This design was run with modified .lib files in place of the original ASAP7 PDK's. Gate delays, capacitances and power were changed (see the excerpt below), so these are not the results of the original ASAP7. The PDK's .lef, .gds and wire RC files are unchanged.

--- config.mk ---
export PLATFORM = asap7
export DESIGN_NAME = spi_master
export DESIGN_NICKNAME = d
export VERILOG_FILES = /design/src/rtl/spi_master.sv
export SDC_FILE = /design/constraint.sdc
export NUM_CORES = 1
export LEC_CHECK = 0
export BC_NLDM_LIB_FILES = /design/modified/asap7sc7p5t_AO_RVT_FF_nldm_211120.lib /design/modified/asap7sc7p5t_INVBUF_RVT_FF_nldm_220122.lib /design/modified/asap7sc7p5t_OA_RVT_FF_nldm_211120.lib /design/modified/asap7sc7p5t_SIMPLE_RVT_FF_nldm_211120.lib /design/modified/asap7sc7p5t_SEQ_RVT_FF_nldm_220123.lib
export BUFFER_PORTS_ARGS = -buffer_cell BUFx4_ASAP7_75t_R
export CAP_MARGIN = 20
export CORE_ASPECT_RATIO = 0.75
export CORE_UTILIZATION = 40
export CORNER = BC
export DETAILED_ROUTE_END_ITERATION = 10
export SLEW_MARGIN = 10
export SYNTH_ARGS = -nofsm -noshare
export SYNTH_HDL_FRONTEND = slang
export SYNTH_SLANG_ARGS = --single-unit
--- constraint.sdc ---
# times in ps, capacitances in fF
create_clock -name clk -period 642 [get_ports clk]
set_clock_uncertainty 5 [all_clocks]
set_input_delay 32.1 -clock clk [delete_from_list [all_inputs] [get_ports clk]]
set_output_delay 32.1 -clock clk [all_outputs]
set_load 1 [all_outputs]
--- src/rtl/spi_master.sv ---
// ============================================================================
// Module   : spi_master
// Purpose  : Mode-0 SPI master, WIDTH bits per transaction, SCLK half-period
//            of CLK_DIV clk cycles. Define SPI_MASTER_LSB_FIRST_EN for LSB-first.
// Revision : 1.0 - initial release
// ============================================================================
`default_nettype none

module spi_master #(
  parameter int WIDTH   = 8,
  parameter int CLK_DIV = 4
) (
  input  logic             clk,
  input  logic             reset,
  input  logic             start,
  input  logic [WIDTH-1:0] txData,
  output logic [WIDTH-1:0] rxData,
  output logic             busy,
  output logic             done,
  output logic             sclk,
  output logic             cs,
  output logic             mosi,
  input  logic             miso
);

  localparam int DIV_W = (CLK_DIV > 1) ? $clog2(CLK_DIV) : 1;
  localparam int CNT_W = $clog2(WIDTH + 1);
  localparam logic [DIV_W-1:0] DIV_LAST = DIV_W'(CLK_DIV - 1);
  localparam logic [CNT_W-1:0] BIT_ALL  = CNT_W'(WIDTH);

  typedef enum logic [1:0] {
    S_IDLE     = 2'd0,
    S_SETUP    = 2'd1,
    S_TRANSFER = 2'd2,
    S_HOLD     = 2'd3
  } state_t;

  state_t           state_q, state_d;
  logic [DIV_W-1:0] div_q, div_d;
  logic [CNT_W-1:0] bit_q, bit_d;
  logic [WIDTH-1:0] tx_q, tx_d;
  logic [WIDTH-1:0] rx_q, rx_d;
  logic [WIDTH-1:0] rxdata_q, rxdata_d;
  logic             busy_q, busy_d;
  logic             done_q, done_d;
  logic             sclk_q, sclk_d;
  logic             cs_q, cs_d;
  logic             mosi_q, mosi_d;

  logic [WIDTH-1:0] w_tx_adv;
  logic [WIDTH-1:0] w_rx_in;
  logic             w_first_load;
  logic             w_first_adv;
  logic             w_div_end;

`ifdef SPI_MASTER_LSB_FIRST_EN
  assign w_tx_adv     = {1'b0, tx_q[WIDTH-1:1]};
  assign w_rx_in      = {miso, rx_q[WIDTH-1:1]};
  assign w_first_load = txData[0];
  assign w_first_adv  = w_tx_adv[0];
`else
  assign w_tx_adv     = {tx_q[WIDTH-2:0], 1'b0};
  assign w_rx_in      = {rx_q[WIDTH-2:0], miso};
  assign w_first_load = txData[WIDTH-1];
  assign w_first_adv  = w_tx_adv[WIDTH-1];
`endif

  assign w_div_end = (div_q == DIV_LAST);

  always_comb begin
    state_d  = state_q;
    div_d    = div_q;
    bit_d    = bit_q;
    tx_d     = tx_q;
    rx_d     = rx_q;
    rxdata_d = rxdata_q;
    busy_d   = busy_q;
    done_d   = 1'b0;
    sclk_d   = sclk_q;
    cs_d     = cs_q;
    mosi_d   = mosi_q;

    case (state_q)
      S_IDLE: begin
        cs_d   = 1'b1;
        sclk_d = 1'b0;
        busy_d = 1'b0;
        if (start) begin
          tx_d    = txData;
          div_d   = '0;
          bit_d   = '0;
          cs_d    = 1'b0;
          busy_d  = 1'b1;
          mosi_d  = w_first_load;
          state_d = S_SETUP;
        end
      end
      S_SETUP: begin
        if (w_div_end) begin
          div_d   = '0;
          sclk_d  = 1'b1;
          rx_d    = w_rx_in;
          state_d = S_TRANSFER;
        end else begin
          div_d = div_q + 1'b1;
        end
      end
      S_TRANSFER: begin
        if (w_div_end) begin
          div_d = '0;
          if (sclk_q) begin
            sclk_d = 1'b0;
            tx_d   = w_tx_adv;
            mosi_d = w_first_adv;
            bit_d  = bit_q + 1'b1;
          end else if (bit_q == BIT_ALL) begin
            // last low half-period has elapsed; sclk stays low into HOLD
            state_d = S_HOLD;
          end else begin
            sclk_d = 1'b1;
            rx_d   = w_rx_in;
          end
        end else begin
          div_d = div_q + 1'b1;
        end
      end
      S_HOLD: begin
        if (w_div_end) begin
          div_d    = '0;
          cs_d     = 1'b1;
          rxdata_d = rx_q;
          done_d   = 1'b1;
          busy_d   = 1'b0;
          state_d  = S_IDLE;
        end else begin
          div_d = div_q + 1'b1;
        end
      end
      default: state_d = S_IDLE;
    endcase
  end

  always_ff @(posedge clk) begin
    if (reset) begin
      state_q  <= S_IDLE;
      div_q    <= '0;
      bit_q    <= '0;
      tx_q     <= '0;
      rx_q     <= '0;
      rxdata_q <= '0;
      busy_q   <= 1'b0;
      done_q   <= 1'b0;
      sclk_q   <= 1'b0;
      cs_q     <= 1'b1;
      mosi_q   <= 1'b0;
    end else begin
      state_q  <= state_d;
      div_q    <= div_d;
      bit_q    <= bit_d;
      tx_q     <= tx_d;
      rx_q     <= rx_d;
      rxdata_q <= rxdata_d;
      busy_q   <= busy_d;
      done_q   <= done_d;
      sclk_q   <= sclk_d;
      cs_q     <= cs_d;
      mosi_q   <= mosi_d;
    end
  end

  assign rxData = rxdata_q;
  assign busy   = busy_q;
  assign done   = done_q;
  assign sclk   = sclk_q;
  assign cs     = cs_q;
  assign mosi   = mosi_q;

endmodule

`default_nettype wire

--- asap7_excerpts/config.mk ---
# Excerpt of asap7/config.mk
# A value set with ?= is a default, which the design's own settings replace.
export DONT_USE_CELLS          = *x1p*_ASAP7* *xp*_ASAP7*
export DONT_USE_CELLS          += SDF* ICG*
export PLACE_DENSITY ?= 0.60
export MIN_ROUTING_LAYER       ?= M2
export MIN_CLK_ROUTING_LAYER   ?= M4
export MAX_ROUTING_LAYER       ?= M7
--- asap7_excerpts/tech.lef ---
# Excerpt of asap7/lef/asap7_tech_1x_201209.lef
LAYER M1
  TYPE ROUTING ;
  DIRECTION VERTICAL ;
  PITCH 0.036 ;
  WIDTH 0.018 ;
END M1
LAYER M2
  TYPE ROUTING ;
  DIRECTION HORIZONTAL ;
  WIDTH 0.018 ;
  PITCH 0.045 0.036 ;
END M2
LAYER M3
  TYPE ROUTING ;
  DIRECTION VERTICAL ;
  PITCH 0.036 ;
  WIDTH 0.018 ;
END M3
LAYER M4
  TYPE ROUTING ;
  DIRECTION HORIZONTAL ;
  PITCH 0.048 ;
  WIDTH 0.024 ;
END M4
LAYER M5
  TYPE ROUTING ;
  DIRECTION VERTICAL ;
  PITCH 0.048 ;
  WIDTH 0.024 ;
END M5
LAYER M6
  TYPE ROUTING ;
  DIRECTION HORIZONTAL ;
  PITCH 0.064 ;
  WIDTH 0.032 ;
END M6
LAYER M7
  TYPE ROUTING ;
  DIRECTION VERTICAL ;
  PITCH 0.064 ;
  WIDTH 0.032 ;
  TYPE ROUTING ;
  DIRECTION VERTICAL ;
END M7
# Excerpt of asap7/lef/asap7sc7p5t_28_R_1x_220121a.lef
SITE asap7sc7p5t
  CLASS CORE ;
  SIZE 0.054 BY 0.270 ;
END asap7sc7p5t
--- asap7_excerpts/setRC.tcl ---
# Excerpt of asap7/setRC.tcl
# Resistance in kohm and capacitance in fF, per um of wire. Final timing uses extracted values instead.
set_layer_rc -layer M2 -resistance 4.62311E-02 -capacitance 1.84542E-01
set_layer_rc -layer M3 -resistance 3.63251E-02 -capacitance 1.53955E-01
set_layer_rc -layer M4 -resistance 2.03083E-02 -capacitance 1.89434E-01
set_layer_rc -layer M5 -resistance 1.93005E-02 -capacitance 1.71593E-01
set_layer_rc -layer M6 -resistance 1.18619E-02 -capacitance 1.76146E-01
set_layer_rc -layer M7 -resistance 1.25311E-02 -capacitance 1.47030E-01
set_wire_rc -signal -resistance 3.23151E-02 -capacitance 1.73323E-01
set_wire_rc -clock -resistance 5.13971E-02 -capacitance 1.44549E-01
--- asap7_excerpts/modified/cells.lib ---
/* modified .lib: these are not the original PDK's values */
/* Excerpt of the modified library that the flow read. Cells: for some kinds of gate, the type with
   the most total area after synthesis of run 1. Some cells of the worst setup path after synthesis
   of run 1 are included. Some of that path's arcs have their delay table, with only the index
   points near the path's slews and loads. Further tables are examples, with their first few index
   points only. Units and nominal conditions, the same in each file, are given once. Everything else
   is left out. */
/* /design/modified/asap7sc7p5t_AO_RVT_FF_nldm_211120.lib (modified) */
library (asap7sc7p5t_AO_RVT_FF_nldm_211120) {
  delay_model : table_lookup;
  capacitive_load_unit (1,ff);
  leakage_power_unit : "1pW";
  time_unit : "1ps";
  voltage_unit : "1V";
  nom_voltage : 0.77;
  lu_table_template (delay_template_7x7_x1) {
    variable_1 : input_net_transition;
    variable_2 : total_output_net_capacitance;
  }
  cell (AO21x1_ASAP7_75t_R) {
    area : 0.08748;
    leakage_power () {
      value : 59.0509;
    }
    pin (Y) {
      direction : output;
      function : "(A1 * A2) + (B)";
      timing () {
        related_pin : "A1";
        timing_sense : positive_unate;
        timing_type : combinational;
        cell_rise (delay_template_7x7_x1) {
          index_1 ("5, 10, 20, 40");
          index_2 ("0.72, 1.44");
          values ( \
            "19.0735, 22.5922", \
            "20.4316, 23.956", \
            "22.6802, 26.2691", \
            "25.7948, 29.4288" \
          );
        }
      }
    }
    pin (A1) {
      direction : input;
      capacitance : 0.663409;
      rise_capacitance : 0.663409;
      fall_capacitance : 0.654409;
    }
    pin (A2) {
      direction : input;
      capacitance : 0.678565;
      rise_capacitance : 0.678565;
      fall_capacitance : 0.678381;
    }
    pin (B) {
      direction : input;
      capacitance : 0.678875;
      rise_capacitance : 0.670695;
      fall_capacitance : 0.678875;
    }
  }
}
/* /design/modified/asap7sc7p5t_INVBUF_RVT_FF_nldm_220122.lib (modified) */
library (asap7sc7p5t_INVBUF_RVT_FF_nldm_211120) {
  lu_table_template (delay_template_7x7_x1) {
    variable_1 : input_net_transition;
    variable_2 : total_output_net_capacitance;
  }
  cell (BUFx2_ASAP7_75t_R) {
    area : 0.0729;
    leakage_power () {
      value : 48.708;
    }
    pin (Y) {
      direction : output;
      function : "A";
    }
    pin (A) {
      direction : input;
      capacitance : 0.513567;
      rise_capacitance : 0.513567;
      fall_capacitance : 0.513268;
    }
  }
  cell (BUFx3_ASAP7_75t_R) {
    area : 0.08748;
    pin (Y) {
      direction : output;
      function : "A";
      timing () {
        related_pin : "A";
        timing_sense : positive_unate;
        timing_type : combinational;
        cell_rise (delay_template_7x7_x1) {
          index_1 ("10, 20");
          index_2 ("11.52, 23.04");
          values ( \
            "26.1875, 37.9113", \
            "29.2507, 40.9783" \
          );
        }
      }
    }
    pin (A) {
      direction : input;
      capacitance : 0.617227;
      rise_capacitance : 0.617096;
      fall_capacitance : 0.617227;
    }
  }
  cell (BUFx4f_ASAP7_75t_R) {
    area : 0.11664;
    pin (Y) {
      direction : output;
      function : "A";
      timing () {
        related_pin : "A";
        timing_sense : positive_unate;
        timing_type : combinational;
        cell_rise (delay_template_7x7_x1) {
          index_1 ("20, 40, 80");
          index_2 ("5.76, 11.52");
          values ( \
            "21.4491, 26.119", \
            "25.553, 30.3265", \
            "30.9005, 35.6977" \
          );
        }
        cell_fall (delay_template_7x7_x1) {
          index_1 ("20, 40");
          index_2 ("5.76, 11.52");
          values ( \
            "22.4744, 26.7866", \
            "27.8438, 32.2849" \
          );
        }
      }
    }
    pin (A) {
      direction : input;
      capacitance : 0.970055;
      rise_capacitance : 0.970055;
      fall_capacitance : 0.969557;
    }
  }
  cell (INVx1_ASAP7_75t_R) {
    area : 0.04374;
    leakage_power () {
      value : 15.3296;
    }
    pin (Y) {
      direction : output;
      function : "!A";
      timing () {
        related_pin : "A";
        timing_sense : negative_unate;
        timing_type : combinational;
        cell_rise (delay_template_7x7_x1) {
          index_1 ("5, 10");
          index_2 ("0.72, 1.44");
          values ( \
            "6.74396, 9.30826", \
            "8.66312, 11.4919" \
          );
        }
      }
    }
    pin (A) {
      direction : input;
      capacitance : 0.587996;
      rise_capacitance : 0.587963;
      fall_capacitance : 0.587996;
    }
  }
}
/* /design/modified/asap7sc7p5t_OA_RVT_FF_nldm_211120.lib (modified) */
library (asap7sc7p5t_OA_RVT_FF_nldm_211120) {
  lu_table_template (delay_template_7x7_x1) {
    variable_1 : input_net_transition;
    variable_2 : total_output_net_capacitance;
  }
  power_lut_template (power_template_7x7_x1) {
    variable_1 : input_transition_time;
    variable_2 : total_output_net_capacitance;
  }
  cell (OAI22x1_ASAP7_75t_R) {
    area : 0.1458;
    leakage_power () {
      value : 68.4445;
    }
    pin (Y) {
      direction : output;
      function : "(!A1 * !A2) + (!B1 * !B2)";
      timing () {
        related_pin : "A1";
        timing_sense : negative_unate;
        timing_type : combinational;
        cell_rise (delay_template_7x7_x1) {
          index_1 ("5, 10");
          index_2 ("0.72, 1.44, 2.88");
          values ( \
            "8.30445, 10.5234, 14.8024", \
            "9.53083, 11.7433, 16.0747" \
          );
        }
      }
      internal_power () {
        related_pin : "B2";
        when : "(!A1 * A2 * !B1)";
        rise_power (power_template_7x7_x1) {
          index_1 ("5, 10");
          index_2 ("0.72, 1.44");
          values ( \
            "0.589788, 0.591353", \
            "0.579681, 0.580164" \
          );
        }
      }
    }
    pin (A1) {
      direction : input;
      capacitance : 1.54496;
      rise_capacitance : 1.52386;
      fall_capacitance : 1.54496;
    }
    pin (A2) {
      direction : input;
      capacitance : 1.7224;
      rise_capacitance : 1.7224;
      fall_capacitance : 1.72116;
    }
    pin (B1) {
      direction : input;
      capacitance : 1.42466;
      rise_capacitance : 1.42288;
      fall_capacitance : 1.42466;
    }
    pin (B2) {
      direction : input;
      capacitance : 1.61155;
      rise_capacitance : 1.61155;
      fall_capacitance : 1.59032;
    }
  }
}
/* /design/modified/asap7sc7p5t_SIMPLE_RVT_FF_nldm_211120.lib (modified) */
library (asap7sc7p5t_SIMPLE_RVT_FF_nldm_250407) {
  lu_table_template (delay_template_7x7) {
    variable_1 : input_net_transition;
    variable_2 : total_output_net_capacitance;
  }
  power_lut_template (power_template_7x7) {
    variable_1 : input_transition_time;
    variable_2 : total_output_net_capacitance;
  }
  cell (AND2x2_ASAP7_75t_R) {
    area : 0.08748;
    cell_leakage_power : 67.6282;
    leakage_power () {
      value : 67.6282;
    }
    pin (Y) {
      direction : output;
      function : "(A * B)";
      timing () {
        related_pin : "B";
        timing_sense : positive_unate;
        timing_type : combinational;
        cell_rise (delay_template_7x7) {
          index_1 ("10, 20, 40");
          index_2 ("1.44, 2.88, 5.76");
          values ( \
            "14.5667, 16.8422, 20.7839", \
            "16.9933, 19.2676, 23.2279", \
            "20.202, 22.5222, 26.5286" \
          );
        }
      }
    }
    pin (A) {
      direction : input;
      capacitance : 0.492008;
      rise_capacitance : 0.492008;
      fall_capacitance : 0.482185;
    }
    pin (B) {
      direction : input;
      capacitance : 0.502;
      rise_capacitance : 0.501241;
      fall_capacitance : 0.502;
    }
  }
  cell (NAND2x1_ASAP7_75t_R) {
    area : 0.08748;
    cell_leakage_power : 53.3066;
    leakage_power () {
      value : 53.3066;
    }
    pin (Y) {
      direction : output;
      function : "(!A) + (!B)";
      timing () {
        related_pin : "A";
        timing_sense : negative_unate;
        timing_type : combinational;
        cell_rise (delay_template_7x7) {
          index_1 ("10, 20");
          index_2 ("0.72, 1.44");
          values ( \
            "12.7758, 15.5152", \
            "16.7202, 19.9796" \
          );
        }
      }
      internal_power () {
        related_pin : "B";
        rise_power (power_template_7x7) {
          index_1 ("5, 10");
          index_2 ("0.72, 1.44");
          values ( \
            "0.238273, 0.260509", \
            "0.217319, 0.236611" \
          );
        }
      }
    }
    pin (A) {
      direction : input;
      capacitance : 1.17609;
      rise_capacitance : 1.17609;
      fall_capacitance : 1.13939;
    }
    pin (B) {
      direction : input;
      capacitance : 1.1778;
      rise_capacitance : 1.17604;
      fall_capacitance : 1.1778;
    }
  }
  cell (NOR2x1_ASAP7_75t_R) {
    area : 0.08748;
    cell_leakage_power : 25.2301;
    leakage_power () {
      value : 25.2301;
    }
    pin (Y) {
      direction : output;
      function : "(!A * !B)";
      timing () {
        related_pin : "A";
        timing_sense : negative_unate;
        timing_type : combinational;
        cell_rise (delay_template_7x7) {
          index_1 ("5, 10");
          index_2 ("0.72, 1.44, 2.88");
          values ( \
            "9.40427, 12.0226, 17.1436", \
            "11.0935, 13.7954, 18.942" \
          );
        }
      }
    }
    pin (A) {
      direction : input;
      capacitance : 1.40538;
      rise_capacitance : 1.35805;
      fall_capacitance : 1.40538;
    }
    pin (B) {
      direction : input;
      capacitance : 1.42441;
      rise_capacitance : 1.42441;
      fall_capacitance : 1.42188;
    }
  }
  cell (OR3x1_ASAP7_75t_R) {
    area : 0.08748;
    cell_leakage_power : 30.5788;
    leakage_power () {
      value : 30.5788;
    }
    pin (Y) {
      direction : output;
      function : "(A) + (B) + (C)";
      timing () {
        related_pin : "A";
        timing_sense : positive_unate;
        timing_type : combinational;
        cell_rise (delay_template_7x7) {
          index_1 ("5, 10, 20");
          index_2 ("0.72, 1.44");
          values ( \
            "10.4848, 12.6694", \
            "11.9618, 14.1492", \
            "13.9793, 16.1981" \
          );
        }
      }
    }
    pin (A) {
      direction : input;
      capacitance : 0.843267;
      rise_capacitance : 0.843267;
      fall_capacitance : 0.841682;
    }
    pin (B) {
      direction : input;
      capacitance : 0.791011;
      rise_capacitance : 0.775883;
      fall_capacitance : 0.791011;
    }
    pin (C) {
      direction : input;
      capacitance : 0.833686;
      rise_capacitance : 0.81678;
      fall_capacitance : 0.833686;
    }
  }
  cell (XOR2x2_ASAP7_75t_R) {
    area : 0.16038;
    cell_leakage_power : 110.404;
    leakage_power () {
      value : 110.404;
    }
    pin (Y) {
      direction : output;
      function : "(A * !B) + (!A * B)";
      timing () {
        related_pin : "A";
        timing_sense : non_unate;
        timing_type : combinational;
        cell_rise (delay_template_7x7) {
          index_1 ("5, 10, 20");
          index_2 ("1.44, 2.88");
          values ( \
            "27.9304, 31.0563", \
            "29.7045, 32.8354", \
            "32.7901, 35.9236" \
          );
        }
      }
    }
    pin (A) {
      direction : input;
      capacitance : 0.926118;
      rise_capacitance : 0.854409;
      fall_capacitance : 0.926118;
    }
    pin (B) {
      direction : input;
      capacitance : 1.00602;
      rise_capacitance : 1.00602;
      fall_capacitance : 0.999936;
    }
  }
}
/* /design/modified/asap7sc7p5t_SEQ_RVT_FF_nldm_220123.lib (modified) */
library (asap7sc7p5t_SEQ_RVT_FF_nldm_220123) {
  lu_table_template (delay_template_7x7) {
    variable_1 : input_net_transition;
    variable_2 : total_output_net_capacitance;
  }
  power_lut_template (passive_power_template_7x1) {
    variable_1 : input_transition_time;
  }
  cell (DFFHQNx1_ASAP7_75t_R) {
    area : 0.2916;
    leakage_power () {
      value : 67.8141;
    }
    pin (QN) {
      direction : output;
      function : "IQN";
      timing () {
        related_pin : "CLK";
        timing_sense : non_unate;
        timing_type : rising_edge;
        cell_fall (delay_template_7x7) {
          index_1 ("5, 10");
          index_2 ("2.88, 5.76");
          values ( \
            "48.6316, 58.9978", \
            "50.4211, 60.7862" \
          );
        }
      }
    }
    pin (CLK) {
      direction : input;
      capacitance : 0.485469;
      rise_capacitance : 0.481228;
      fall_capacitance : 0.485469;
      internal_power () {
        when : "(!D * !QN)";
        fall_power (passive_power_template_7x1) {
          index_1 ("5, 10, 20");
          values ( \
            "0.686142, 0.680603, 0.675674" \
          );
        }
      }
    }
    pin (D) {
      direction : input;
      capacitance : 0.577855;
      rise_capacitance : 0.577855;
      fall_capacitance : 0.575908;
    }
    ff (IQN,IQNN) {
      clocked_on : "CLK";
      next_state : "!D";
    }
  }
}
Results with the modified .lib:
==> After elaboration in Yosys (flattened, before gate mapping) <==
Cells that the tools add are included.
{ "op_classes": {"n_addsub": 2, "n_mul": 0, "div": 0, "order_cmp": 0, "n_eq_ne": 13, "n_shift": 0, "mux": 38, "bitwise_logic": 1, "reduce_logical": 13} }
{ "ops": {"columns": ["op", "count"], "rows": [
  ["8-bit 2-to-1 mux", 4],
  ["7-bit 2-to-1 mux", 3],
  ["2-bit 2-to-1 mux", 8],
  ["2-bit inequality test, second input constant", 8],
  ["8-bit case mux with 2 select lines", 1],
  ["7-bit case mux with 2 select lines", 1],
  ["4-bit 2-to-1 mux", 3],
  ["1-bit 2-to-1 mux", 11],
  ["2-bit case mux with 4 select lines", 1],
  ["4-bit case mux with 2 select lines", 1],
  ["2-bit equality test, second input constant", 3],
  ["1-bit case mux with 2 select lines", 3],
  ["6-bit AND reduction", 1],
  ["2-bit nonzero test", 3],
  ["5-bit AND reduction", 1],
  ["4-bit by 1-bit adder with 4-bit output, second input constant", 1],
  ["4-bit equality test, second input constant", 1],
  ["2-bit case mux with 2 select lines", 1],
  ["2-bit AND reduction", 2],
  ["4-bit AND reduction", 1],
  ["1-bit case mux with 3 select lines", 1],
  ["3-bit AND reduction", 1],
  ["3-bit nonzero test", 1],
  ["3-bit OR reduction", 1],
  ["5 further kinds", 5]
]} }
{ "totals": {"reg_bits": 36, "latchBits": 0, "mem_bits_rw": 0, "mem_bits_ro": 0, "inputBits": 12, "mem_count": 0} }

==> Longest topological paths before layout <==
Gate-level depths: netlist of run 1.
{ "depth": {"ltp_word": 5, "ltp_mapped": 7, "depth_no_buf": 5} }

==> Worst setup path after synthesis of run 1 <==
Ideal clock, no wire load.
{ "synth_path": {"path_type": "flip-flop to flip-flop", "startpoint": "register state_q[1]", "endpoint": "register tx_q[0]", "setup_ps": 17.5, "arrival_ps": 201.8, "required_ps": 619.5, "slack_ps": 417.7, "path_stages_with_launch": 8, "path_buffers": 3, "cell_sequence": "DFFHQNx1 -> BUFx4f -> NAND2x1 -> AO21x1 -> BUFx3 -> BUFx4f -> AO21x1 -> AND2x2"} }
{ "synth_via": {"elab_chain_len": 3} }
{ "synth_rtl": {"columns": ["element", "line_no", "rtl"], "rows": [
  ["start: declaration", "38", "state_t state_q, state_d;"],
  ["start signal: assignment", "157", "state_q <= state_d;"],
  ["2-bit equality test / 2-bit zero test (equally long branches)", "83", "case (state_q)"],
  ["2-bit inequality test (no source line) / 2-bit nonzero test (equally long branches)", null, null],
  ["4-bit AND reduction (no source line)", null, null],
  ["end signal: assignment", "160", "tx_q <= tx_d;"],
  ["end: declaration", "41", "logic [WIDTH-1:0] tx_q, tx_d;"]
]} }
Parallel ways exist; a longest one is shown, timed or not.
A chain may end at the register's enable or synchronous reset.

==> Worst setup path after layout of run 1 <==
{ "layout_path": {"startpoint": "register state_q[1]", "endpoint": "register bit_q[3]"} }
{ "layout_via": {"elab_chain_len": 3} }
{ "layout_rtl": {"columns": ["element", "line_no", "rtl"], "rows": [
  ["2-bit equality test / 2-bit zero test (equally long branches)", "83", null],
  ["2-bit inequality test (no source line) / 2-bit nonzero test (equally long branches)", null, null],
  ["4-bit AND reduction (no source line)", null, null],
  ["end signal: assignment", "159", "bit_q <= bit_d;"],
  ["end: declaration", "40", "logic [CNT_W-1:0] bit_q, bit_d;"]
]} }
Parallel ways exist; a longest one is shown, timed or not.

==> The excerpt's cells in the synthesized netlist of run 1 <==
{ "synth_cells_by_type": {"columns": ["cell_type", "count", "total_area_um2"], "rows": [
  ["DFFHQNx1", 36, 10.498],
  ["NAND2x1", 17, 1.487],
  ["OAI22x1", 9, 1.312],
  ["AO21x1", 12, 1.050],
  ["INVx1", 24, 1.050],
  ["NOR2x1", 12, 1.050],
  ["OR3x1", 8, 0.700],
  ["BUFx2", 7, 0.510],
  ["AND2x2", 4, 0.350],
  ["BUFx3", 3, 0.262],
  ["BUFx4f", 2, 0.233],
  ["XOR2x2", 1, 0.160],
  ["other types (15)", 55, 6.094],
  ["total", 190, 24.757]
]} }

==> Worst setup path after synthesis of run 1, arc by arc <==
Ideal clock, no wire load.
{ "synth_path_start": {"path_type": "flip-flop to flip-flop", "launch_clk_at_ps": 0.0} }
{ "synth_path_arcs": {"columns": ["cell_type", "pins", "edges", "input_slew_ps", "output_load_fF", "cell_delay_ps", "out_arrival_ps"], "rows": [
  ["DFFHQNx1", "CLK to QN", "rise to fall", 0.0, 2.95, 47.1, 47.1],
  ["BUFx4f", "A to Y", "fall to fall", 29.3, 10.80, 28.8, 75.9],
  ["NAND2x1", "A to Y", "fall to rise", 19.6, 0.66, 16.3, 92.2],
  ["AO21x1", "A1 to Y", "rise to rise", 16.8, 0.62, 21.5, 113.7],
  ["BUFx3", "A to Y", "rise to rise", 11.4, 12.01, 27.1, 140.8],
  ["BUFx4f", "A to Y", "rise to rise", 30.7, 7.44, 25.0, 165.8],
  ["AO21x1", "A2 to Y", "rise to rise", 16.9, 0.50, 22.6, 188.4],
  ["AND2x2", "B to Y", "rise to rise", 10.5, 0.58, 13.3, 201.8]
]} }
{ "synth_path_end": {"arrival_ps": 201.8, "required_ps": 619.5, "slack_ps": 417.7} }

Results with the modified .lib:
==> results of run 1 <==
[power groups by stage]
| stage | combinational (mW) | clock [mW] | sequential [mW] |
|---|---|---|---|
| after floorplan | 0.0160 | 0 | 0.0869 |
| after CTS | 0.0179 | 0.0418 | 0.0853 |
| after global routing | 0.0187 | 0.0445 | 0.0855 |
| after global placement | 0.0176 | 0 | 0.0883 |
| after detailed placement | 0.0178 | 0 | 0.0884 |
| final | 0.0178 | 0.0411 | 0.0853 |
[sequential cells by signal, indices dropped and copies added (netlist names)]
name / count
bit_q: 4
busy: 1
cs: 1
div_q: 2
done: 1
mosi: 1
rxData: 8
rx_q: 8
sclk: 1
state_q: 2
tx_q: 7
[final cells by class]
class                      instances  area (µm²)
inverter                          25        1.11
clock buffer                       8       0.627
sequential                        36        10.5
multi-input combinational        115        11.9
timing repair buffer              24        2.45
tap                               48        1.40
fill                             304        30.5
[Yosys cell counts (all sizes together)]
library cell / number / area share [%]
AND2: 4 / 1.4
AND3: 4 / 1.4
AND4: 3 / 1.2
AO21: 15 / 5.5
AO31: 1 / 0.94
AO32: 1 / 0.47
AOI21: 6 / 2.8
BUF: 14 / 5.2
DFFHQN: 36 / 42
INV: 25 / 4.5
NAND2: 17 / 6.0
NOR2: 12 / 4.2
OA21: 4 / 1.6
OA211: 10 / 4.7
OA31: 1 / 0.88
OAI21: 6 / 2.8
OAI22: 9 / 5.3
OR2: 6 / 2.1
OR3: 9 / 3.2
OR4: 6 / 2.5
XOR2: 1 / 0.65
[path summary, 6_finish.rpt]
kind               from   endpoint  slack (ps)  depth (start not counted)
min reg2reg     rx_q[3]  rxData[3]          38                          1
min               start   div_q[0]          16                          3
max reg2reg  state_q[1]   bit_q[3]         320                          5
max          state_q[1]   bit_q[3]         320                          5
[through the flow]
step / std cells / hold WS (ps) / setup WS [ps] / power [mW]
floorplan: 190 / 36.6 / 418 / 0.103
global placement: 248 / 37.6 / 328 / 0.106
detailed placement: 248 / 37.8 / 323 / 0.106
CTS: 256 / 14.4 / 322 / 0.145
global route: 256 / 13.9 / 305 / 0.149
finish: 256 / 16.1 / 320 / 0.144
[metal layers]
metal  wire (µm)  share of wire (%)  vias to the layer above
M2           178                 44                      835
M1             -                  -                      671
M3           176                 44                       61
M4            29                7.2                       25
M6             0                  0                        0
M5            18                4.5                        0
M7             0                  0                        -
[worst reg2reg max path: stages, from the launching register on]
cell and delay, ps:
DFFHQNx1 88, NAND2x1 36, AO21x1 107, AOI21x1 33, OR3x1 30, NAND2x1 12
[cell families (layout without fill, tap and decap cells)]
| kind of cell | after synthesis | after routing | synth area share, % |
|---|---|---|---|
| flip-flops | 36 | 36 | 42.4 |
| XOR/XNOR | 1 | 1 | 0.648 |
| buffers and inverters | 39 | 57 | 9.72 |
| AND/OR/NAND/NOR | 61 | 61 | 22.1 |
| AO/OA/AOI/OAI | 53 | 53 | 25.1 |
==> results.cfg, run 1 <==
[pwr]
power.switching_mw = 0.0375
ir_worst_vdd_mv = 0.930
leakage_nw = 8.80
clock_power_share_pct = 28.5
combPwrFrac_pct = 12.3
swShare_pct = 26.0
power.density_mw_per_mm2 = 5160
intPower_mw = 0.107
power_frac_seq_pct = 59.2

[global_routing]
grt_pass1_wl_um = 689
grt.busiest_layer = M2
grt_use_total_pct = 5.46
overflow = 0
grt_use_m4_pct = 2.22
grt_pass1_vias = 1559
grt_max_degree = 20
m3_usage_pct = 9.30
m2_usage_pct = 13.2

[detailed_routing]
drtAntennaViolNets = 0
vias = 1592
wl_um = 402
drc = 0
drt_iter0_markers = 31
via_per_inst = 6.22
wire_per_inst_um = 1.57
drt_pass1_iterations = 2

[cts]
hold_buffers = 0
insertion_delay_ps = 42
cts.reportedPaths.clkPinSlew_ps = 25
cts-resized-gates = 0
htreeDepth = 2
numCtsBuffers = 5
clock_path_buffers = 2
postCtsSetupRepairBufs = 0
cts_tree = built
cts_sinks = 36
clock-root-buffer = BUFx2

[sta]
max_slew_margin_pct = 36.2
rsz0062_at_grt = no
period_minus_slack_ps = 322
finalCritPeriodShare_pct = 50.1
hold_viol = 0
drv_slew = 0
max_freq_ghz = 3.11
setup_tns_ps = 0
worstMarginPinSlew_ps = 204
setup_viol_count_final = 0

[worst_setup_path]
cp-end-kind = flip-flop
path_max_fanout = 19
arrival_ps = 347
crit_slowest_cell = AO21x1
crit_type = flip-flop to flip-flop
cp_top_family = compound AO/OA/AOI/OAI gates
cp_num_buf_inv = 0
cp_cell_sequence = NAND2x1, AO21x1, AOI21x1, OR3x1, NAND2x1
cp_common_cell = NAND2x1
cp.required_ps = 667
startpoint_type = flip-flop
slowest_delay_ps = 107

[yosys]
synth_fp_nets = 202
synth_warnings = 1
ys_seq_area_share_pct = 42.4
synth_seq_cells = 36
synth_area_per_cell_um2 = 0.130
syn_area_um2 = 24.8
synth.distinct_cells = 27
synth_cells = 190

[cells_and_area]
mostFrequentLayoutCells = 36 x DFFHQNx1, 24 x INVx1, 24 x BUFx4
layout_commonest_cell = DFFHQNx1
final_area_um2 = 27.9
utilization_pct = 47.8
n_antenna_cell = 0
final_nets = 219
drive_above_1_share_pct = 30.8
area_delta_synth_final_pct = 12.8

[floorplan]
start_util_pct = 42.4
die_x_um = 11.1
core_area_um2 = 58.4
rows = 24
chipHeight_um = 8.81
die-area_um2 = 97.7
io_pins = 25

[run_status]
run_status = completed

[placed_design]
port_buffers = 24
gp_congestion = 0.504
place_area_um2 = 27.3
dp_hpwl_um = 294

[flow_run]
drv_cap = 0

[worst_hold_path]
min_path_type = primary input to flip-flop
(Power assumes the default switching activity.)
==> run 2, diff against run 1 <==
Clock period 642 ps to 330 ps, I/O delays scaled along.
Results with the modified .lib:
==> run 2 against run 1 <==
Compared with the run above:
- via count is 4.6% higher
- critical path depth unchanged
- global-route usage increased by 0.13 points
- core utilization is 0.62 points higher
- largest cell class unchanged
- highest routed layer unchanged
==> results.cfg, run 2 (synthesis gave the netlist of run 1 again) <==
[run_status]
run_status = completed

[detailed_routing]
drt_pass1_iterations = 3
drc = 0
drt_iter0_markers = 40
drtAntennaViolNets = 0
vias = 1665
via_per_inst = 6.38
wl_um = 427
wire_per_inst_um = 1.64

[flow_run]
drv_cap = 0

[pwr]
power.switching_mw = 0.0751
clock_power_share_pct = 26.9
combPwrFrac_pct = 12.8
power_frac_seq_pct = 60.3
power.density_mw_per_mm2 = 9720
intPower_mw = 0.200
leakage_nw = 8.99
swShare_pct = 27.3
ir_worst_vdd_mv = 1.82

[sta]
setup_viol_count_final = 0
max_slew_margin_pct = 55.3
finalCritPeriodShare_pct = 83.9
hold_viol = 0
max_freq_ghz = 3.61
worstMarginPinSlew_ps = 143
drv_slew = 0
setup_tns_ps = 0
rsz0062_at_grt = no
period_minus_slack_ps = 277
fin_ws_ps = 53.0

[floorplan]
die_x_um = 11.1
die-area_um2 = 97.7
chipHeight_um = 8.81
start_util_pct = 42.4
io_pins = 25
core_area_um2 = 58.4
rows = 24

[placed_design]
gp_congestion = 0.531
dp_hpwl_um = 314
place_ws_ps = 49.3
port_buffers = 24

[cts]
cts_tree = built
cts_sinks = 36
clock-root-buffer = BUFx2
cts.reportedPaths.clkPinSlew_ps = 27
numCtsBuffers = 5
postCtsSetupRepairBufs = 0
insertion_delay_ps = 43
hold_buffers = 3
cts-resized-gates = 0
htreeDepth = 2
clock_path_buffers = 2

[global_routing]
grt_pass1_vias = 1608
grt_pass1_wl_um = 705
overflow = 0
grt_max_degree = 19
grt_use_total_pct = 5.59

[worst_setup_path]
path_max_fanout = 13
startpoint_type = flip-flop
arrival_ps = 314
r2r_setup_slack_ps = 53
cp-end-kind = flip-flop
crit_type = flip-flop to flip-flop
cp.required_ps = 367

[cells_and_area]
mostFrequentLayoutCells = 36 x DFFHQNx1, 24 x INVx1, 24 x BUFx4
drive_above_1_share_pct = 32.4
area_delta_synth_final_pct = 14.3
n_antenna_cell = 0
final_nets = 225
layout_commonest_cell = DFFHQNx1
fill_cells = 290

[worst_hold_path]
min_path_type = primary input to flip-flop
==> run 2: area by class of cell <==
type | instances | area, µm² | share of cell area, %
multi-input cells | 115 | 11.9 | 41.9
flip-flops and latches | 36 | 10.5 | 37.1
inverters | 25 | 1.11 | 3.92
well taps | 48 | 1.40 | 4.95
clock inverters | 1 | 0.0729 | 0.258
clock buffers | 6 | 0.437 | 1.55
repair buffers | 30 | 2.93 | 10.4
==> run 2: metrics by stage <==
step	area (µm²)	cells	total power, mW	util, %	hold WS (ps)
global route	28.3	261	0.281	48.4	1.16
floorplan	24.8	190	0.200	-	29.5
global placement	27.6	251	0.206	47.2	37.6
detailed placement	27.6	251	0.206	47.2	38.0
CTS	28.3	261	0.276	48.4	1.69
finish	28.3	261	0.275	48.4	3.08
==> run 2: power groups by stage <==
stage	combinational, mW	sequential [mW]	clock [mW]
4_1_cts	0.0353	0.166	0.0746
5_1_grt	0.0367	0.166	0.0776
3_5_place_dp	0.0344	0.172	0
2_1_floorplan	0.0312	0.169	0
6_report	0.0352	0.166	0.0741
3_3_place_gp	0.0338	0.172	0
==> run 2: per-layer routing <==
metal / vias to the layer above / share of wire, % / routed length, µm / track usage, %
M5: 0 / 3.7 / 16 / 1.92
M4: 23 / 6.8 / 29 / 2.47
M6: 0 / 0 / 0 / 0
M7: - / 0 / 0 / 0
M2: 889 / 43 / 185 / 12.6
M1: 682 / - / - / -
M3: 71 / 46 / 195 / 10.3
==> run 2: worst max-delay path, stage by stage, from the launching register on <==
cell and delay [ps]:
DFFHQNx1 73, INVx2 31, NAND2x1 79, NOR2x1 26, AO21x1 32, OA211x2 26
==> run 2: worst paths after layout <==
kind,start,to,cells after the start
setup / recovery,state_q[1],mosi,5
hold / removal,miso,rx_q[0],3
setup reg to reg,state_q[1],mosi,5
hold reg to reg,rxData[7],rxData[7],1
